==> src/rtl/pong_pkg.sv <==
// Shared state encoding and playfield geometry for the Pong engine.
// All coordinates are top-left pixel positions on a 640x480 screen.
package pong_pkg;

  typedef enum logic [1:0] {
    ST_IDLE  = 2'd0,
    ST_PLAY  = 2'd1,
    ST_POINT = 2'd2,
    ST_OVER  = 2'd3
  } pong_state_t;

  localparam int BALL_SIZE  = 8;
  localparam int PAD_H      = 64;
  localparam int PAD_L_X0   = 16;
  localparam int PAD_L_X1   = 23;
  localparam int PAD_R_X0   = 616;
  localparam int PAD_R_X1   = 623;
  localparam int PAD_Y_MAX  = 416;
  localparam int PAD_Y_RST  = 208;
  localparam int BALL_X_C   = 316;
  localparam int BALL_Y_C   = 236;
  localparam int BALL_X_MAX = 632;
  localparam int BALL_Y_MAX = 472;
  localparam int LINE_X0    = 319;
  localparam int LINE_X1    = 320;

  function automatic logic [3:0] sat_inc4(input logic [3:0] v);
    return (v == 4'hF) ? v : v + 4'd1;
  endfunction

endpackage

==> src/rtl/pong_paddle_ctrl.sv <==
// One paddle's vertical position; steps once per frame tick and
// saturates at the top and bottom of the playfield.
module paddle_ctrl
  import pong_pkg::*;
#(
  parameter int SPEED = 4
) (
  input  logic       clk,
  input  logic       reset,
  input  logic       tick,
  input  logic       en,
  input  logic       up,
  input  logic       dn,
  output logic [8:0] pad_y
);

  logic [8:0] pad_y_q, pad_y_d;
  logic [9:0] pad_dn;

  always_comb begin
    pad_y_d = pad_y_q;
    pad_dn  = {1'b0, pad_y_q} + 10'(SPEED);
    // both buttons or neither means hold
    if (tick && en && (up != dn)) begin
      if (up) begin
        pad_y_d = (pad_y_q >= 9'(SPEED)) ? pad_y_q - 9'(SPEED) : 9'd0;
      end else begin
        pad_y_d = (pad_dn > 10'(PAD_Y_MAX)) ? 9'(PAD_Y_MAX) : pad_dn[8:0];
      end
    end
  end

  always_ff @(posedge clk) begin
    if (reset) begin
      pad_y_q <= 9'(PAD_Y_RST);
    end else begin
      pad_y_q <= pad_y_d;
    end
  end

  assign pad_y = pad_y_q;

endmodule

==> src/rtl/pong_engine.sv <==
// Pong game state (ball, paddles, score) advanced once per frame on the VS
// falling edge, plus the registered pixel-colour mux.
//
// state    | meaning
// ---------+----------------------------------------------------------
// ST_IDLE  | ball parked at centre, waiting for serve on a tick
// ST_PLAY  | ball moving, walls/paddles reflect, misses score
// ST_POINT | ball frozen while the hold counter runs down
// ST_OVER  | a player reached WIN_SCORE, serve restarts the match
module pong_engine
  import pong_pkg::*;
#(
  parameter int WIN_SCORE    = 7,
  parameter int BALL_SPEED   = 2,
  parameter int PADDLE_SPEED = 4,
  parameter int POINT_HOLD   = 60
) (
  input  logic       CLOCK_50,
  input  logic       reset,
  input  logic       VS,
  input  logic       blank,
  input  logic [8:0] row,
  input  logic [9:0] col,
  input  logic       l_up,
  input  logic       l_dn,
  input  logic       r_up,
  input  logic       r_dn,
  input  logic       serve,
  output logic [7:0] red,
  output logic [7:0] green,
  output logic [7:0] blue,
  output logic [3:0] score_l,
  output logic [3:0] score_r,
  output logic       game_over
);

  localparam int HW = (POINT_HOLD > 1) ? $clog2(POINT_HOLD) : 1;

  localparam logic signed [10:0] S_SPD    = 11'(BALL_SPEED);
  localparam logic signed [10:0] S_X_MAX  = 11'(BALL_X_MAX);
  localparam logic signed [10:0] S_Y_MAX  = 11'(BALL_Y_MAX);
  localparam logic signed [10:0] S_PL_X1  = 11'(PAD_L_X1);
  localparam logic signed [10:0] S_PR_X0  = 11'(PAD_R_X0);
  localparam logic signed [10:0] S_B7     = 11'(BALL_SIZE - 1);
  localparam logic signed [10:0] S_PH1    = 11'(PAD_H - 1);

  pong_state_t   state_q, state_d;
  logic          vs_prev_q;
  logic          tick;
  logic [9:0]    bx_q, bx_d;
  logic [8:0]    by_q, by_d;
  logic          dx_pos_q, dx_pos_d;
  logic          dy_pos_q, dy_pos_d;
  logic [3:0]    score_l_q, score_l_d;
  logic [3:0]    score_r_q, score_r_d;
  logic [HW-1:0] hold_q, hold_d;
  logic          game_over_q, game_over_d;
  logic [23:0]   rgb_q, rgb_d;

  logic [8:0]    pad_l_y, pad_r_y;
  logic          pad_en;

  logic signed [10:0] bx_s, by_s, pl_s, pr_s, nx, ny;
  logic               hit_l, hit_r, miss_l, miss_r;
  logic               ball_px, pad_px, line_px;

  assign tick   = vs_prev_q & ~VS;
  assign pad_en = (state_q != ST_OVER);

  paddle_ctrl #(.SPEED(PADDLE_SPEED)) u_pad_l (
    .clk   (CLOCK_50),
    .reset (reset),
    .tick  (tick),
    .en    (pad_en),
    .up    (l_up),
    .dn    (l_dn),
    .pad_y (pad_l_y)
  );

  paddle_ctrl #(.SPEED(PADDLE_SPEED)) u_pad_r (
    .clk   (CLOCK_50),
    .reset (reset),
    .tick  (tick),
    .en    (pad_en),
    .up    (r_up),
    .dn    (r_dn),
    .pad_y (pad_r_y)
  );

  // Collision tests use the paddle positions from before this tick's move.
  always_comb begin
    bx_s = signed'({1'b0, bx_q});
    by_s = signed'({2'b00, by_q});
    pl_s = signed'({2'b00, pad_l_y});
    pr_s = signed'({2'b00, pad_r_y});
    nx   = bx_s + (dx_pos_q ? S_SPD : -S_SPD);
    ny   = by_s + (dy_pos_q ? S_SPD : -S_SPD);
    hit_l = !dx_pos_q && (nx <= S_PL_X1) && (bx_s > S_PL_X1) &&
            (ny + S_B7 >= pl_s) && (ny <= pl_s + S_PH1);
    hit_r = dx_pos_q && (nx + S_B7 >= S_PR_X0) && (bx_s + S_B7 < S_PR_X0) &&
            (ny + S_B7 >= pr_s) && (ny <= pr_s + S_PH1);
    miss_l = (nx < 11'sd0);
    miss_r = (nx > S_X_MAX);
  end

  always_comb begin
    state_d   = state_q;
    bx_d      = bx_q;
    by_d      = by_q;
    dx_pos_d  = dx_pos_q;
    dy_pos_d  = dy_pos_q;
    score_l_d = score_l_q;
    score_r_d = score_r_q;
    hold_d    = hold_q;
    if (tick) begin
      case (state_q)
        ST_IDLE: begin
          if (serve) state_d = ST_PLAY;
        end
        ST_PLAY: begin
          if (ny < 11'sd0) begin
            by_d     = 9'd0;
            dy_pos_d = !dy_pos_q;
          end else if (ny > S_Y_MAX) begin
            by_d     = 9'(BALL_Y_MAX);
            dy_pos_d = !dy_pos_q;
          end else begin
            by_d = ny[8:0];
          end
          if (hit_l) begin
            bx_d     = 10'(PAD_L_X1 + 1);
            dx_pos_d = 1'b1;
          end else if (hit_r) begin
            bx_d     = 10'(PAD_R_X0 - BALL_SIZE);
            dx_pos_d = 1'b0;
          end else if (miss_l) begin
            score_r_d = sat_inc4(score_r_q);
            dx_pos_d  = 1'b0;
            hold_d    = HW'(POINT_HOLD - 1);
            state_d   = (score_r_d == 4'(WIN_SCORE)) ? ST_OVER : ST_POINT;
          end else if (miss_r) begin
            score_l_d = sat_inc4(score_l_q);
            dx_pos_d  = 1'b1;
            hold_d    = HW'(POINT_HOLD - 1);
            state_d   = (score_l_d == 4'(WIN_SCORE)) ? ST_OVER : ST_POINT;
          end else begin
            bx_d = nx[9:0];
          end
        end
        ST_POINT: begin
          // hold_q was loaded with POINT_HOLD-1, so the last tick sees zero
          if (hold_q == '0) begin
            bx_d     = 10'(BALL_X_C);
            by_d     = 9'(BALL_Y_C);
            dy_pos_d = 1'b1;
            state_d  = ST_IDLE;
          end else begin
            hold_d = hold_q - HW'(1);
          end
        end
        ST_OVER: begin
          if (serve) begin
            score_l_d = 4'd0;
            score_r_d = 4'd0;
            bx_d      = 10'(BALL_X_C);
            by_d      = 9'(BALL_Y_C);
            state_d   = ST_IDLE;
          end
        end
        default: state_d = ST_IDLE;
      endcase
    end
    game_over_d = (state_d == ST_OVER);
  end

  always_comb begin
    ball_px = ({1'b0, col} >= {1'b0, bx_q}) &&
              ({1'b0, col} <= {1'b0, bx_q} + 11'(BALL_SIZE - 1)) &&
              ({1'b0, row} >= {1'b0, by_q}) &&
              ({1'b0, row} <= {1'b0, by_q} + 10'(BALL_SIZE - 1));
    pad_px  = ((col >= 10'(PAD_L_X0)) && (col <= 10'(PAD_L_X1)) &&
               ({1'b0, row} >= {1'b0, pad_l_y}) &&
               ({1'b0, row} <= {1'b0, pad_l_y} + 10'(PAD_H - 1))) ||
              ((col >= 10'(PAD_R_X0)) && (col <= 10'(PAD_R_X1)) &&
               ({1'b0, row} >= {1'b0, pad_r_y}) &&
               ({1'b0, row} <= {1'b0, pad_r_y} + 10'(PAD_H - 1)));
    line_px = ((col == 10'(LINE_X0)) || (col == 10'(LINE_X1))) && !row[3];
    rgb_d = 24'h000000;
    if (!blank) begin
      if (ball_px)      rgb_d = 24'hFFFFFF;
      else if (pad_px)  rgb_d = 24'h00FF00;
      else if (line_px) rgb_d = 24'h808080;
    end
  end

  always_ff @(posedge CLOCK_50) begin
    if (reset) begin
      state_q     <= ST_IDLE;
      vs_prev_q   <= 1'b1;
      bx_q        <= 10'(BALL_X_C);
      by_q        <= 9'(BALL_Y_C);
      dx_pos_q    <= 1'b1;
      dy_pos_q    <= 1'b1;
      score_l_q   <= 4'd0;
      score_r_q   <= 4'd0;
      hold_q      <= '0;
      game_over_q <= 1'b0;
      rgb_q       <= 24'h000000;
    end else begin
      state_q     <= state_d;
      vs_prev_q   <= VS;
      bx_q        <= bx_d;
      by_q        <= by_d;
      dx_pos_q    <= dx_pos_d;
      dy_pos_q    <= dy_pos_d;
      score_l_q   <= score_l_d;
      score_r_q   <= score_r_d;
      hold_q      <= hold_d;
      game_over_q <= game_over_d;
      rgb_q       <= rgb_d;
    end
  end

  assign red       = rgb_q[23:16];
  assign green     = rgb_q[15:8];
  assign blue      = rgb_q[7:0];
  assign score_l   = score_l_q;
  assign score_r   = score_r_q;
  assign game_over = game_over_q;

endmodule

==> config.mk <==
export PLATFORM = ihp-sg13g2
export DESIGN_NAME = pong_engine
export DESIGN_NICKNAME = d
export VERILOG_FILES = /design/src/rtl/pong_pkg.sv /design/src/rtl/pong_paddle_ctrl.sv /design/src/rtl/pong_engine.sv
export SDC_FILE = /design/constraint.sdc
export NUM_CORES = 1
export LEC_CHECK = 0
export BUFFER_PORTS_ARGS = -buffer_cell sg13g2_buf_2
export CAP_MARGIN = 30
export CORE_AREA = 18 18 144 209
export DETAILED_ROUTE_END_ITERATION = 7
export DIE_AREA = 0 0 162 227
export GPL_TIMING_DRIVEN = 0
export PLACE_DENSITY = 0.73
export REMOVE_ABC_BUFFERS = 1
export SYNTH_ARGS = -nofsm -noshare
export SYNTH_HDL_FRONTEND = slang
export SYNTH_HIERARCHICAL = 1
export SYNTH_SLANG_ARGS = --single-unit
==> constraint.sdc <==
create_clock -name CLOCK_50 -period 2.7 [get_ports CLOCK_50]
set_input_delay 0.135 -clock CLOCK_50 [delete_from_list [all_inputs] [get_ports CLOCK_50]]
set_output_delay 0.135 -clock CLOCK_50 [all_outputs]
set_load 0.1 [all_outputs]
==> results by group, run 1 <==
Pwr
  – Worst vdd ir: between 7000 and 8000 uV
  – P per Cell Area: 142 nW/um2
  – Leakage Power: about 660 nW
  – Total power: between 0.0015 and 0.002 W

Clocking
  – Root buffer cell: buf_8
  – Clock transition at path regs: about 0.030 ns
  – Clock sinks: 55
  – CTS tree: done
  – Max Buffers Root-to-Sink: 2
  – Worst skew pair latency: 0.19 ns
  – Cts bufs inserted: 9
  – CTS H-tree lvls: 3

Finish
  – Most frequent cells in the layout: o21ai_1 (133), buf_1 (110), nand2_1 (107), a21oi_1 (107), nor2_1 (105)
  – Layout fillers: 1488
  – Final core occ: roughly 57%
  – Area of the multi-input gates: 8490 um2
  – Share of post-route cells with drive strength above 1: just under 8%
  – Leading cell type in the layout, fill and taps excluded: o21ai_1
  – Final std cells w/o fill: about 1200
  – Reg area: 2690 um2
  – Antenna diode count: 0
  – Nets@finish: around 1300
  – Area grow syn2layout: 6.58%

Critical path
  – Req. time, crit path: between 2 and 3 ns
  – Worst reg2reg path depth: 12
  – Critical path class: reg -> reg
  – R2R Path Start: by_q[3]
  – Reg2reg end: bx_q[1]
  – CP arrival: around 2.6 ns
  – Most frequent CP cell: a21oi_1
  – Startpoint Class: flip-flop
  – CP Capture Type: flip-flop
  – CP Max Fanout: 8
  – CP Cell Sequence: buf_1 -> buf_1 -> nor4_2 -> a22oi_1 -> xnor2_1 -> o21ai_1 -> o21ai_1 -> a21oi_1 -> a21oi_1 -> a22oi_1 -> or4_1 -> a21oi_1
  – Slowest stage cell, crit path: nor4_2
  – Critical Path Max Stage Delay: around 0.35 ns
  – Slack of the worst reg-to-reg path: 0.15 ns

Hold path
  – Hold/Removal Path Class: in -> reg
  – Min-Delay Endpoint: vs_prev_q
  – Worst Min Path Start: VS
  – Hold Path Depth: 2

Floorplanning
  – Die X: about 160 um
  – I/O pin count: a little over 60
  – Core Footprint: roughly 24000 um2
  – Std cell rows: 50
  – Die Y-Extent: 227 um
  – Die area: 36800 um2
  – N_taps: 0
  – Starting Density: 53.7%

Global route
  – Grt ovf: 0
  – GR Util All Layers: 11.2%
  – First-pass GRT wire length: 48.3 mm
  – Largest net degree at the start of global routing: 15
  – Vias in the first global route: roughly 7400
  – Initial antenna violation count: 0

Placed design
  – GPL Wtd Cong: about 0.50
  – PortBufs: 60
  – Placed Cells incl. Taps: between 1000 and 1500
  – DP Worst Slack: roughly 0.16 ns
  – DP Wirelength: between 20 and 30 mm

Timing
  – Worst-Margin Slew: roughly 0.47 ns
  – Worst setup margin: approximately 0.15 ns
  – Setup Skew: roughly 0.011 ns
  – Fmax: around 400 MHz
  – Tmin final: ~2.5 ns
  – Fin crit share: between 90 and 100%
  – Max-fanout violation count: 0
  – Final setup vio count: 0
  – Slew Viols, Final: 0
  – Hold_ws: 0.137 ns
  – Final Hold Fails: 0
  – Slew HR: between 80% and 90%

Logic synthesis
  – Yosys top cell area share: a little over a fifth
  – Main synth FF type: dfrbpq_1
  – Seq/Total Area, Yosys: approximately a fifth
  – Count of cell types in the netlist: 40
  – Largest area contributor in the netlist: dfrbpq_1
  – Ys Warns: 5
  – #FFs+latches synth: 55
  – Mapped Area: 12800 um2
  – Synth Instances: approximately 1100
  – Synthesized area per cell: around 11 um2
  – Top cells by area, synth: dfrbpq_1 (21%), o21ai_1 (9.4%), a21oi_1 (7.6%), nand2_1 (6.1%), nor2_1 (6.0%)

Routing
  – Total Routed Length: between 30 and 40 mm
  – Drt pass-1 iters: 5
  – Wire length per cell: ~25 um
  – Residual DRC: 0
  – First DRT Iteration DRCs: just over 900
  – Vias per cell: 6.84
  – Wire length on Metal3: around 11 mm
  – Vias post-DR: ~8500
  – DRT Metal2 WL: 16.1 mm
  – Final antenna-violating net count: 0
  – Routed Metal4 length: 4.20 mm

Flow run
  – Max Cap Viol: 0

Outcome
  – Outcome: complete, no violations
how the worst max path moves through the flow:
stage	startpoint	endpoint	slack [ns]	cells past startpoint
floorplan	rgb_q[22]	blue[0]	-1.45	0
global placement	by_q[3]	bx_q[1]	0.23	10
detailed placement	by_q[2]	dx_pos_q	0.16	12
CTS	by_q[2]	bx_q[1]	0.11	12
global route	by_q[3]	bx_q[1]	-0.003	12
finish	by_q[3]	bx_q[1]	0.15	12
sequential cells by signal (all words and copies together) (netlist names):
name / flops
bx_q: 9
by_q: 8
u_pad_l/pad_y: 7
u_pad_r/pad_y: 7
hold_q: 6
rgb_q: 4
score_l: 4
score_r: 4
state_q: 2
dx_pos_q: 1
dy_pos_q: 1
game_over: 1
vs_prev_q: 1
per-layer routing:
metal | part of all wire (%) | track usage, % | vias to the layer above
Metal5 | 0.035 | 0 | -
Metal4 | 13 | 1.09 | 8
Metal3 | 35 | 13.6 | 546
Metal2 | 51 | 32.2 | 3799
Metal1 | - | - | 4172
synthesized netlist by cell type, types with 2 or more instances:
library cell  number
nor4_2             8
nor4_1            16
xnor2_1           11
nand3_1           44
or4_1              4
or3_1              6
nand4_1           22
buf_1             87
a21o_1            24
a22oi_1           36
nor2b_2            5
xor2_1             8
buf_8              3
and4_1             8
dfrbpq_1          55
inv_1             71
tiehi              3
o21ai_1          133
buf_4              8
tielo              2
nor2_1           105
nand2_1          107
a221oi_1          48
a21oi_2            3
a21oi_1          107
nor3_2             4
nand2b_1          26
nor3_1            50
or2_1             20
and3_1            12
buf_16             3
mux2_1             2
nor2b_1           23
nand3b_1           6
and2_1            35
buf_2             22
report_power, final:
| part | switching (W) | total (W) | internal [W] |
|---|---|---|---|
| clock network | 0.000221 | 0.000469 | 0.000247 |
| registers | 0.00000802 | 0.00109 | 0.00109 |
| logic | 0.000250 | 0.000375 | 0.000124 |
| total | 0.000480 | 0.00194 | 0.00146 |
per-stage QoR:
step                      cell area [um2]  TNS [ns]
final                               13600         0
after detailed placement            13300         0
after CTS                           13500         0
after global placement              12600         0
after global routing                13600  -0.00263
after floorplan                     12000    -20.34
layout make-up:
cell class | instances | share of cell area, %
clock buffer | 9 | 1.56
clock inverter | 1 | 0.0400
inverter | 72 | 2.89
multi-input combinational | 876 | 62.4
sequential | 55 | 19.8
tie | 59 | 3.15
timing repair buffer | 174 | 10.2
kinds of logic after synthesis:
| logic type | after synthesis | share of synthesized area [%] |
|---|---|---|
| and+or+nand+nor | 504 | 35.8 |
| AOI/OAI and AO/OA | 351 | 28.3 |
| buffers and inverters | 195 | 12.1 |
| DFF | 55 | 21.1 |
| xor gates and xnor gates | 19 | 2.16 |
| other | 5 | 0.284 |
| muxes | 2 | 0.284 |
worst max-delay path, delay by kind of cell, from the launching register on:
family,cells,cell delay [ns]
AO/OA/AOI/OAI,7,1.00
AND/OR/NAND/NOR,2,0.59
buffers and inverters,2,0.33
XOR/XNOR,1,0.29
flip-flops,1,0.21
timing repair:
item	CTS	global route
hold buffers	0	0
endpoints found under the setup margin	0	8
gates resized for setup	0	1
setup buffers	0	12
(Power assumes the default switching activity.)
==> run 2, diff against run 1 <==
--- a/config.mk
+++ b/config.mk
@@ -7,11 +7,11 @@
 export LEC_CHECK = 0
 export BUFFER_PORTS_ARGS = -buffer_cell sg13g2_buf_2
 export CAP_MARGIN = 30
-export CORE_AREA = 18 18 144 209
+export CORE_AREA = 25 25 151 216
 export DETAILED_ROUTE_END_ITERATION = 7
-export DIE_AREA = 0 0 162 227
+export DIE_AREA = 0 0 176 241
 export GPL_TIMING_DRIVEN = 0
-export PLACE_DENSITY = 0.73
+export PLACE_DENSITY = 0.84
 export REMOVE_ABC_BUFFERS = 1
 export SYNTH_ARGS = -nofsm -noshare
 export SYNTH_HDL_FRONTEND = slang
==> run 2 against run 1 <==
Against the previous run:
- critical endpoint unchanged
- critical path type unchanged
- largest power group unchanged
- sequential power barely moved
- wire length up 0.91%
- power down 0.18%
==> results by group, run 2 (synthesis gave the netlist of run 1 again) <==
Clocking
  – CTS resizes: 0
  – Clock transition at path regs: 0.04 ns
  – CTS Hold Buffers Added: 0
  – Worst skew pair latency: ~0.18 ns
  – Clock sinks: between 50 and 60
  – CTS H-tree lvls: 3
  – Root buffer cell: buf_8
  – Cts bufs inserted: 9
  – CTS tree: done
  – Max Buffers Root-to-Sink: 2

Critical path
  – Critical path class: reg -> reg
  – CP Cell Sequence: buf_1 -> buf_1 -> nor4_2 -> a21o_1 -> xnor2_1 -> nor4_1 -> or3_1 -> nand4_1 -> a221oi_1 -> nor4_2 -> or4_1 -> a21oi_1
  – Critical Path Max Stage Delay: 0.36 ns
  – Req. time, crit path: 2.76 ns
  – Startpoint Class: flip-flop
  – CP arrival: about 2.7 ns
  – Slowest stage cell, crit path: nor4_2
  – CP Capture Type: flip-flop
  – Crit path max-delay family: simple AND/OR/NAND/NOR gates
  – CP Max Fanout: 8
  – Buf/Inv on CP: 2
  – Slack of the worst reg-to-reg path: around 0.11 ns

Routing
  – Highest metal used: Metal5
  – First DRT Iteration DRCs: 945
  – Vias post-DR: ~8700
  – Wire length on Metal3: 10.5 mm
  – Final antenna-violating net count: 0
  – DRT Metal2 WL: 16.1 mm
  – Routed Metal4 length: around 4.9 mm
  – Total Routed Length: approximately 31 mm
  – Wire length per cell: between 20 and 30 um
  – Residual DRC: 0
  – Vias per cell: around 7
  – Drt pass-1 iters: 5

Timing
  – Final setup vio count: 0
  – Fmax: between 300 and 400 MHz
  – Slew HR: 81.9%
  – Worst-Margin Slew: 0.454 ns
  – Slew Viols, Final: 0
  – RSZ-0062 raised after global routing: yes
  – Setup Skew: slightly above 0.007 ns
  – Fin crit share: between 90% and 100%
  – Tmin final: around 2.6 ns
  – Final Hold Fails: 0
  – Worst setup margin: around 0.11 ns
  – Max-fanout violation count: 0

Placed design
  – DP Worst Slack: 0.182 ns
  – DP Wirelength: 25.5 mm
  – PortBufs: 60
  – DP Area: approximately 13000 um2
  – GPL Wtd Cong: roughly 0.53

Finish
  – Nets@finish: 1275
  – Layout fillers: approximately 1400
  – Leading cell type in the layout, fill and taps excluded: o21ai_1
  – Area grow syn2layout: 6.55%
  – Share of post-route cells with drive strength above 1: approximately 7.6%
  – Antenna diode count: 0
  – Number of flip-flops in the largest register: 9
  – Reg with most FFs: bx_q
  – Final core occ: roughly 57%
  – Largest regs: bx_q (9), by_q (8)
  – Post-route cell area: 13600 um2
  – Most frequent cells in the layout: o21ai_1 (133), buf_1 (112), nand2_1 (107), a21oi_1 (107), nor2_1 (105)

Global route
  – GR Util All Layers: 9.71%
  – Initial antenna violation count: 0
  – Vias in the first global route: roughly 7500
  – Largest net degree at the start of global routing: 15
  – Grt ovf: 0
  – First-pass GRT wire length: 48.7 mm

Pwr
  – P per Cell Area: approximately 140 nW/um2
  – Leakage Power: approximately 660 nW
  – Worst vdd ir: around 4800 uV

Floorplanning
  – Core Footprint: between 20000 and 25000 um2
  – Die X: around 180 um
  – N_taps: 0
  – I/O pin count: 61
  – Std cell rows: 50
  – Die area: ~42000 um2
  – Die Y-Extent: about 240 um
  – Starting Density: a little over half

Hold path
  – Hold/Removal Path Class: in -> reg

Outcome
  – Outcome: complete, no violations

Flow run
  – Max Cap Viol: 0
-- run 2: changes by cell type in the layout (fill, tap and decap cells not counted) --
cell	before	now
buf_1	110	112
buf_2	63	61
-- run 2: layer usage --
metal | vias up | GRT usage [%]
Metal1 | 4181 | -
Metal2 | 3892 | 27.7
Metal3 | 625 | 10.9
Metal4 | 15 | 2.40
Metal5 | - | 0
-- run 2: final timing paths --
kind,from,endpoint,depth (start not counted)
setup / recovery,by_q[2],bx_q[1],12
hold / removal,VS,vs_prev_q,2
setup reg to reg,by_q[2],bx_q[1],12
hold reg to reg,hold_q[3],hold_q[3],2
-- run 2: timing repair --
action	in CTS	in global routing
setup buffers	0	10
endpoints found under the hold margin	0	0
endpoints found under the setup margin	0	5
-- run 2: power by group --
part / total (W) / switching, W / internal [W]
clock: 0.000464 / 0.000216 / 0.000247
combinational: 0.000376 / 0.000252 / 0.000125
sequential: 0.00109 / 0.00000774 / 0.00109
-- run 2: final cells by class --
class	count	area, um2	area share, %
clock buffers	9	212	1.56
repair buffers	174	1380	10.1
inverters	72	394	2.89
flip-flops and latches	55	2690	19.8
tie cells	59	428	3.15
clock inverters	1	5.44	0.0400
multi-input cells	876	8490	62.4
-- run 2: worst register-to-register path, stage delays in order (launching register included) --
cell and delay (ns):
dfrbpq_1 0.22, buf_1 0.18, buf_1 0.19, nor4_2 0.36, a21o_1 0.19, xnor2_1 0.16
nor4_1 0.20, or3_1 0.15, nand4_1 0.17, a221oi_1 0.26, nor4_2 0.11, or4_1 0.21
a21oi_1 0.07
-- run 2: per-stage QoR --
step           hold WS [ns]  TNS [ns]  power, W  std cells
4_1_cts               0.120         0   0.00193       1234
3_5_place_dp          0.317         0   0.00147       1224
3_3_place_gp          0.308         0   0.00144       1122
5_1_grt               0.114  -0.00231   0.00201       1246
2_1_floorplan         0.188    -20.34   0.00134       1062
6_report              0.137         0   0.00193       1246
==> run 3, diff against run 2 <==
--- a/config.mk
+++ b/config.mk
@@ -5,13 +5,13 @@
 export SDC_FILE = /design/constraint.sdc
 export NUM_CORES = 1
 export LEC_CHECK = 0
-export BUFFER_PORTS_ARGS = -buffer_cell sg13g2_buf_2
 export CAP_MARGIN = 30
 export CORE_AREA = 25 25 151 216
 export DETAILED_ROUTE_END_ITERATION = 7
 export DIE_AREA = 0 0 176 241
+export DONT_BUFFER_PORTS = 1
 export GPL_TIMING_DRIVEN = 0
-export PLACE_DENSITY = 0.84
+export PLACE_DENSITY = 0.81
 export REMOVE_ABC_BUFFERS = 1
 export SYNTH_ARGS = -nofsm -noshare
 export SYNTH_HDL_FRONTEND = slang
==> run 3 against run 2 <==
Against the previous run:
- non-clock buffer count decreased by 77
- clock-buffer cell count increased by 6
- clock power increased by 6.5%
- worst hold slack got worse by 0.12 ns
==> results by group, run 3 (synthesis gave the netlist of run 1 again) <==
Routing
  – Drt pass-1 iters: 5
  – Total Routed Length: approximately 30 mm
  – Wire length per cell: 25.3 um
  – Vias per cell: between 7 and 8
  – Vias post-DR: between 8000 and 9000
  – Final antenna-violating net count: 0
  – Residual DRC: 0
  – First DRT Iteration DRCs: 893

Finish
  – Antenna diode count: 0
  – Reg with most FFs: bx_q
  – Final core occ: a little under three fifths
  – Leading cell type in the layout, fill and taps excluded: o21ai_1
  – Nets@finish: 1198
  – Share of post-route cells with drive strength above 1: under 10%
  – Area grow syn2layout: 2.20%
  – Most frequent cells in the layout: o21ai_1 (133), nand2_1 (107), a21oi_1 (107), nor2_1 (105), buf_1 (97)
  – Number of flip-flops in the largest register: 9
  – Largest regs: bx_q (9), by_q (8)
  – Layout fillers: ~1400

Critical path
  – CP arrival: ~2.6 ns
  – Req. time, crit path: between 2 and 3 ns
  – Crit path max-delay family: simple AND/OR/NAND/NOR gates
  – CP Capture Type: flip-flop
  – CP Cell Sequence: buf_1 -> buf_1 -> nor4_2 -> a21o_1 -> xnor2_1 -> nand3_1 -> and3_1 -> a21oi_2 -> nand4_1 -> a22oi_1 -> o21ai_1 -> a21o_1
  – Critical path class: reg -> reg
  – Slowest stage cell, crit path: nor4_2
  – Critical Path Max Stage Delay: approximately 0.36 ns
  – Buf/Inv on CP: 2
  – Startpoint Class: flip-flop
  – CP Max Fanout: 8

Timing
  – Fin crit share: between 90% and 100%
  – Slew Viols, Final: 0
  – Fmax: 395 MHz
  – Tmin final: roughly 2.5 ns
  – Setup Skew: 0.00786 ns
  – Final Hold Fails: 0
  – Max-fanout violation count: 0
  – RSZ-0062 raised after global routing: no
  – Worst-Margin Slew: 0.834 ns
  – Final setup vio count: 0
  – Hold_ws: 0.0185 ns
  – Slew HR: ~67%

Placed design
  – DP Wirelength: 23.8 mm
  – GPL Wtd Cong: about 0.52
  – PortBufs: 0

Global route
  – Vias in the first global route: 7329
  – First-pass GRT wire length: roughly 47 mm
  – Largest net degree at the start of global routing: 40
  – Grt ovf: 0
  – Initial antenna violation count: 0
  – GR Util All Layers: roughly a tenth

Clocking
  – Cts bufs inserted: 9
  – Root buffer cell: buf_8
  – Max Buffers Root-to-Sink: 2
  – CTS H-tree lvls: 3
  – CTS tree: done
  – Worst skew pair latency: 0.18 ns
  – Clock sinks: 55
  – Clock transition at path regs: about 0.030 ns
  – CTS Hold Buffers Added: 0

Floorplanning
  – N_taps: 0
  – Die area: approximately 42000 um2
  – Starting Density: 53.9%
  – Die Y-Extent: about 240 um
  – Std cell rows: 50
  – Core Footprint: ~24000 um2
  – I/O pin count: 61
  – Die X: between 150 and 200 um

Pwr
  – Comb power frac: between 10% and 20%
  – P per Cell Area: 147 nW/um2
  – Leakage Power: 701 nW
  – Int Pwr: between 0.001 and 0.0015 W
  – Clk pwr share: about a quarter
  – Sw power: around 0.00045 W
  – Worst vdd ir: between 5000 and 6000 uV
  – Switching share of power: around a quarter
  – Seq pwr share: a little under three fifths

Flow run
  – Max Cap Viol: 0

Hold path
  – Hold/Removal Path Class: in -> reg

Outcome
  – Outcome: complete, no violations
[run 3: cell count changes in the layout (fill, tap and decap cells not counted), sizes merged]
| cell | change |
|---|---|
| buf | -71 |
[run 3: final cells by class]
class | instances | area, um2 | area share [%]
timing repair buffer | 97 | 778 | 5.96
inverter | 72 | 394 | 3.02
multi-input combinational | 876 | 8490 | 65.1
sequential | 55 | 2700 | 20.7
clock inverter | 1 | 5.44 | 0.0417
clock buffer | 15 | 256 | 1.96
tie | 59 | 428 | 3.28
[run 3: timing repair]
action,in CTS,in global routing
setup buffers,0,8
gates resized for setup,0,0
setup endpoints to repair,0,3
[run 3: worst paths after layout]
kind / startpoint / to / slack, ns / cells after the start
worst max-delay path: by_q[2] / bx_q[2] / 0.17 / 12
worst min-delay path: reset / score_l[2] / 0.02 / 1
worst max register to register: by_q[2] / bx_q[2] / 0.17 / 12
worst min register to register: hold_q[3] / hold_q[3] / 0.32 / 2
[run 3: metal layers]
metal / vias up / share of wire [%] / global-route usage [%] / wire, um
Metal1: 4034 / - / - / -
Metal2: 3726 / 50 / 26.5 / 14900
Metal4: 11 / 15 / 1.59 / 4500
Metal5: - / 0.16 / 0 / 48
Metal3: 572 / 35 / 11.1 / 10300
[run 3: through the flow]
| step | worst slack, ns | std cells | total power [W] | setup TNS (ns) | area, um2 |
|---|---|---|---|---|---|
| floorplan | -1.45 | 1062 | 0.00134 | -20.34 | 12000 |
| global placement | -1.51 | 1062 | 0.00140 | -21.05 | 12000 |
| detailed placement | 0.195 | 1151 | 0.00143 | 0 | 12700 |
| CTS | 0.183 | 1167 | 0.00192 | 0 | 13000 |
| global route | 0.00414 | 1175 | 0.00200 | 0 | 13100 |
| finish | 0.168 | 1175 | 0.00192 | 0 | 13100 |
[run 3: power by group through the flow]
stage	Clock, W	Combinational (W)	Sequential [W]
final	0.000494	0.000327	0.00110
after global routing	0.000539	0.000362	0.00110
after CTS	0.000505	0.000317	0.00110
after detailed placement	0	0.000316	0.00111
after global placement	0	0.000245	0.00115
after floorplan	0	0.000204	0.00114
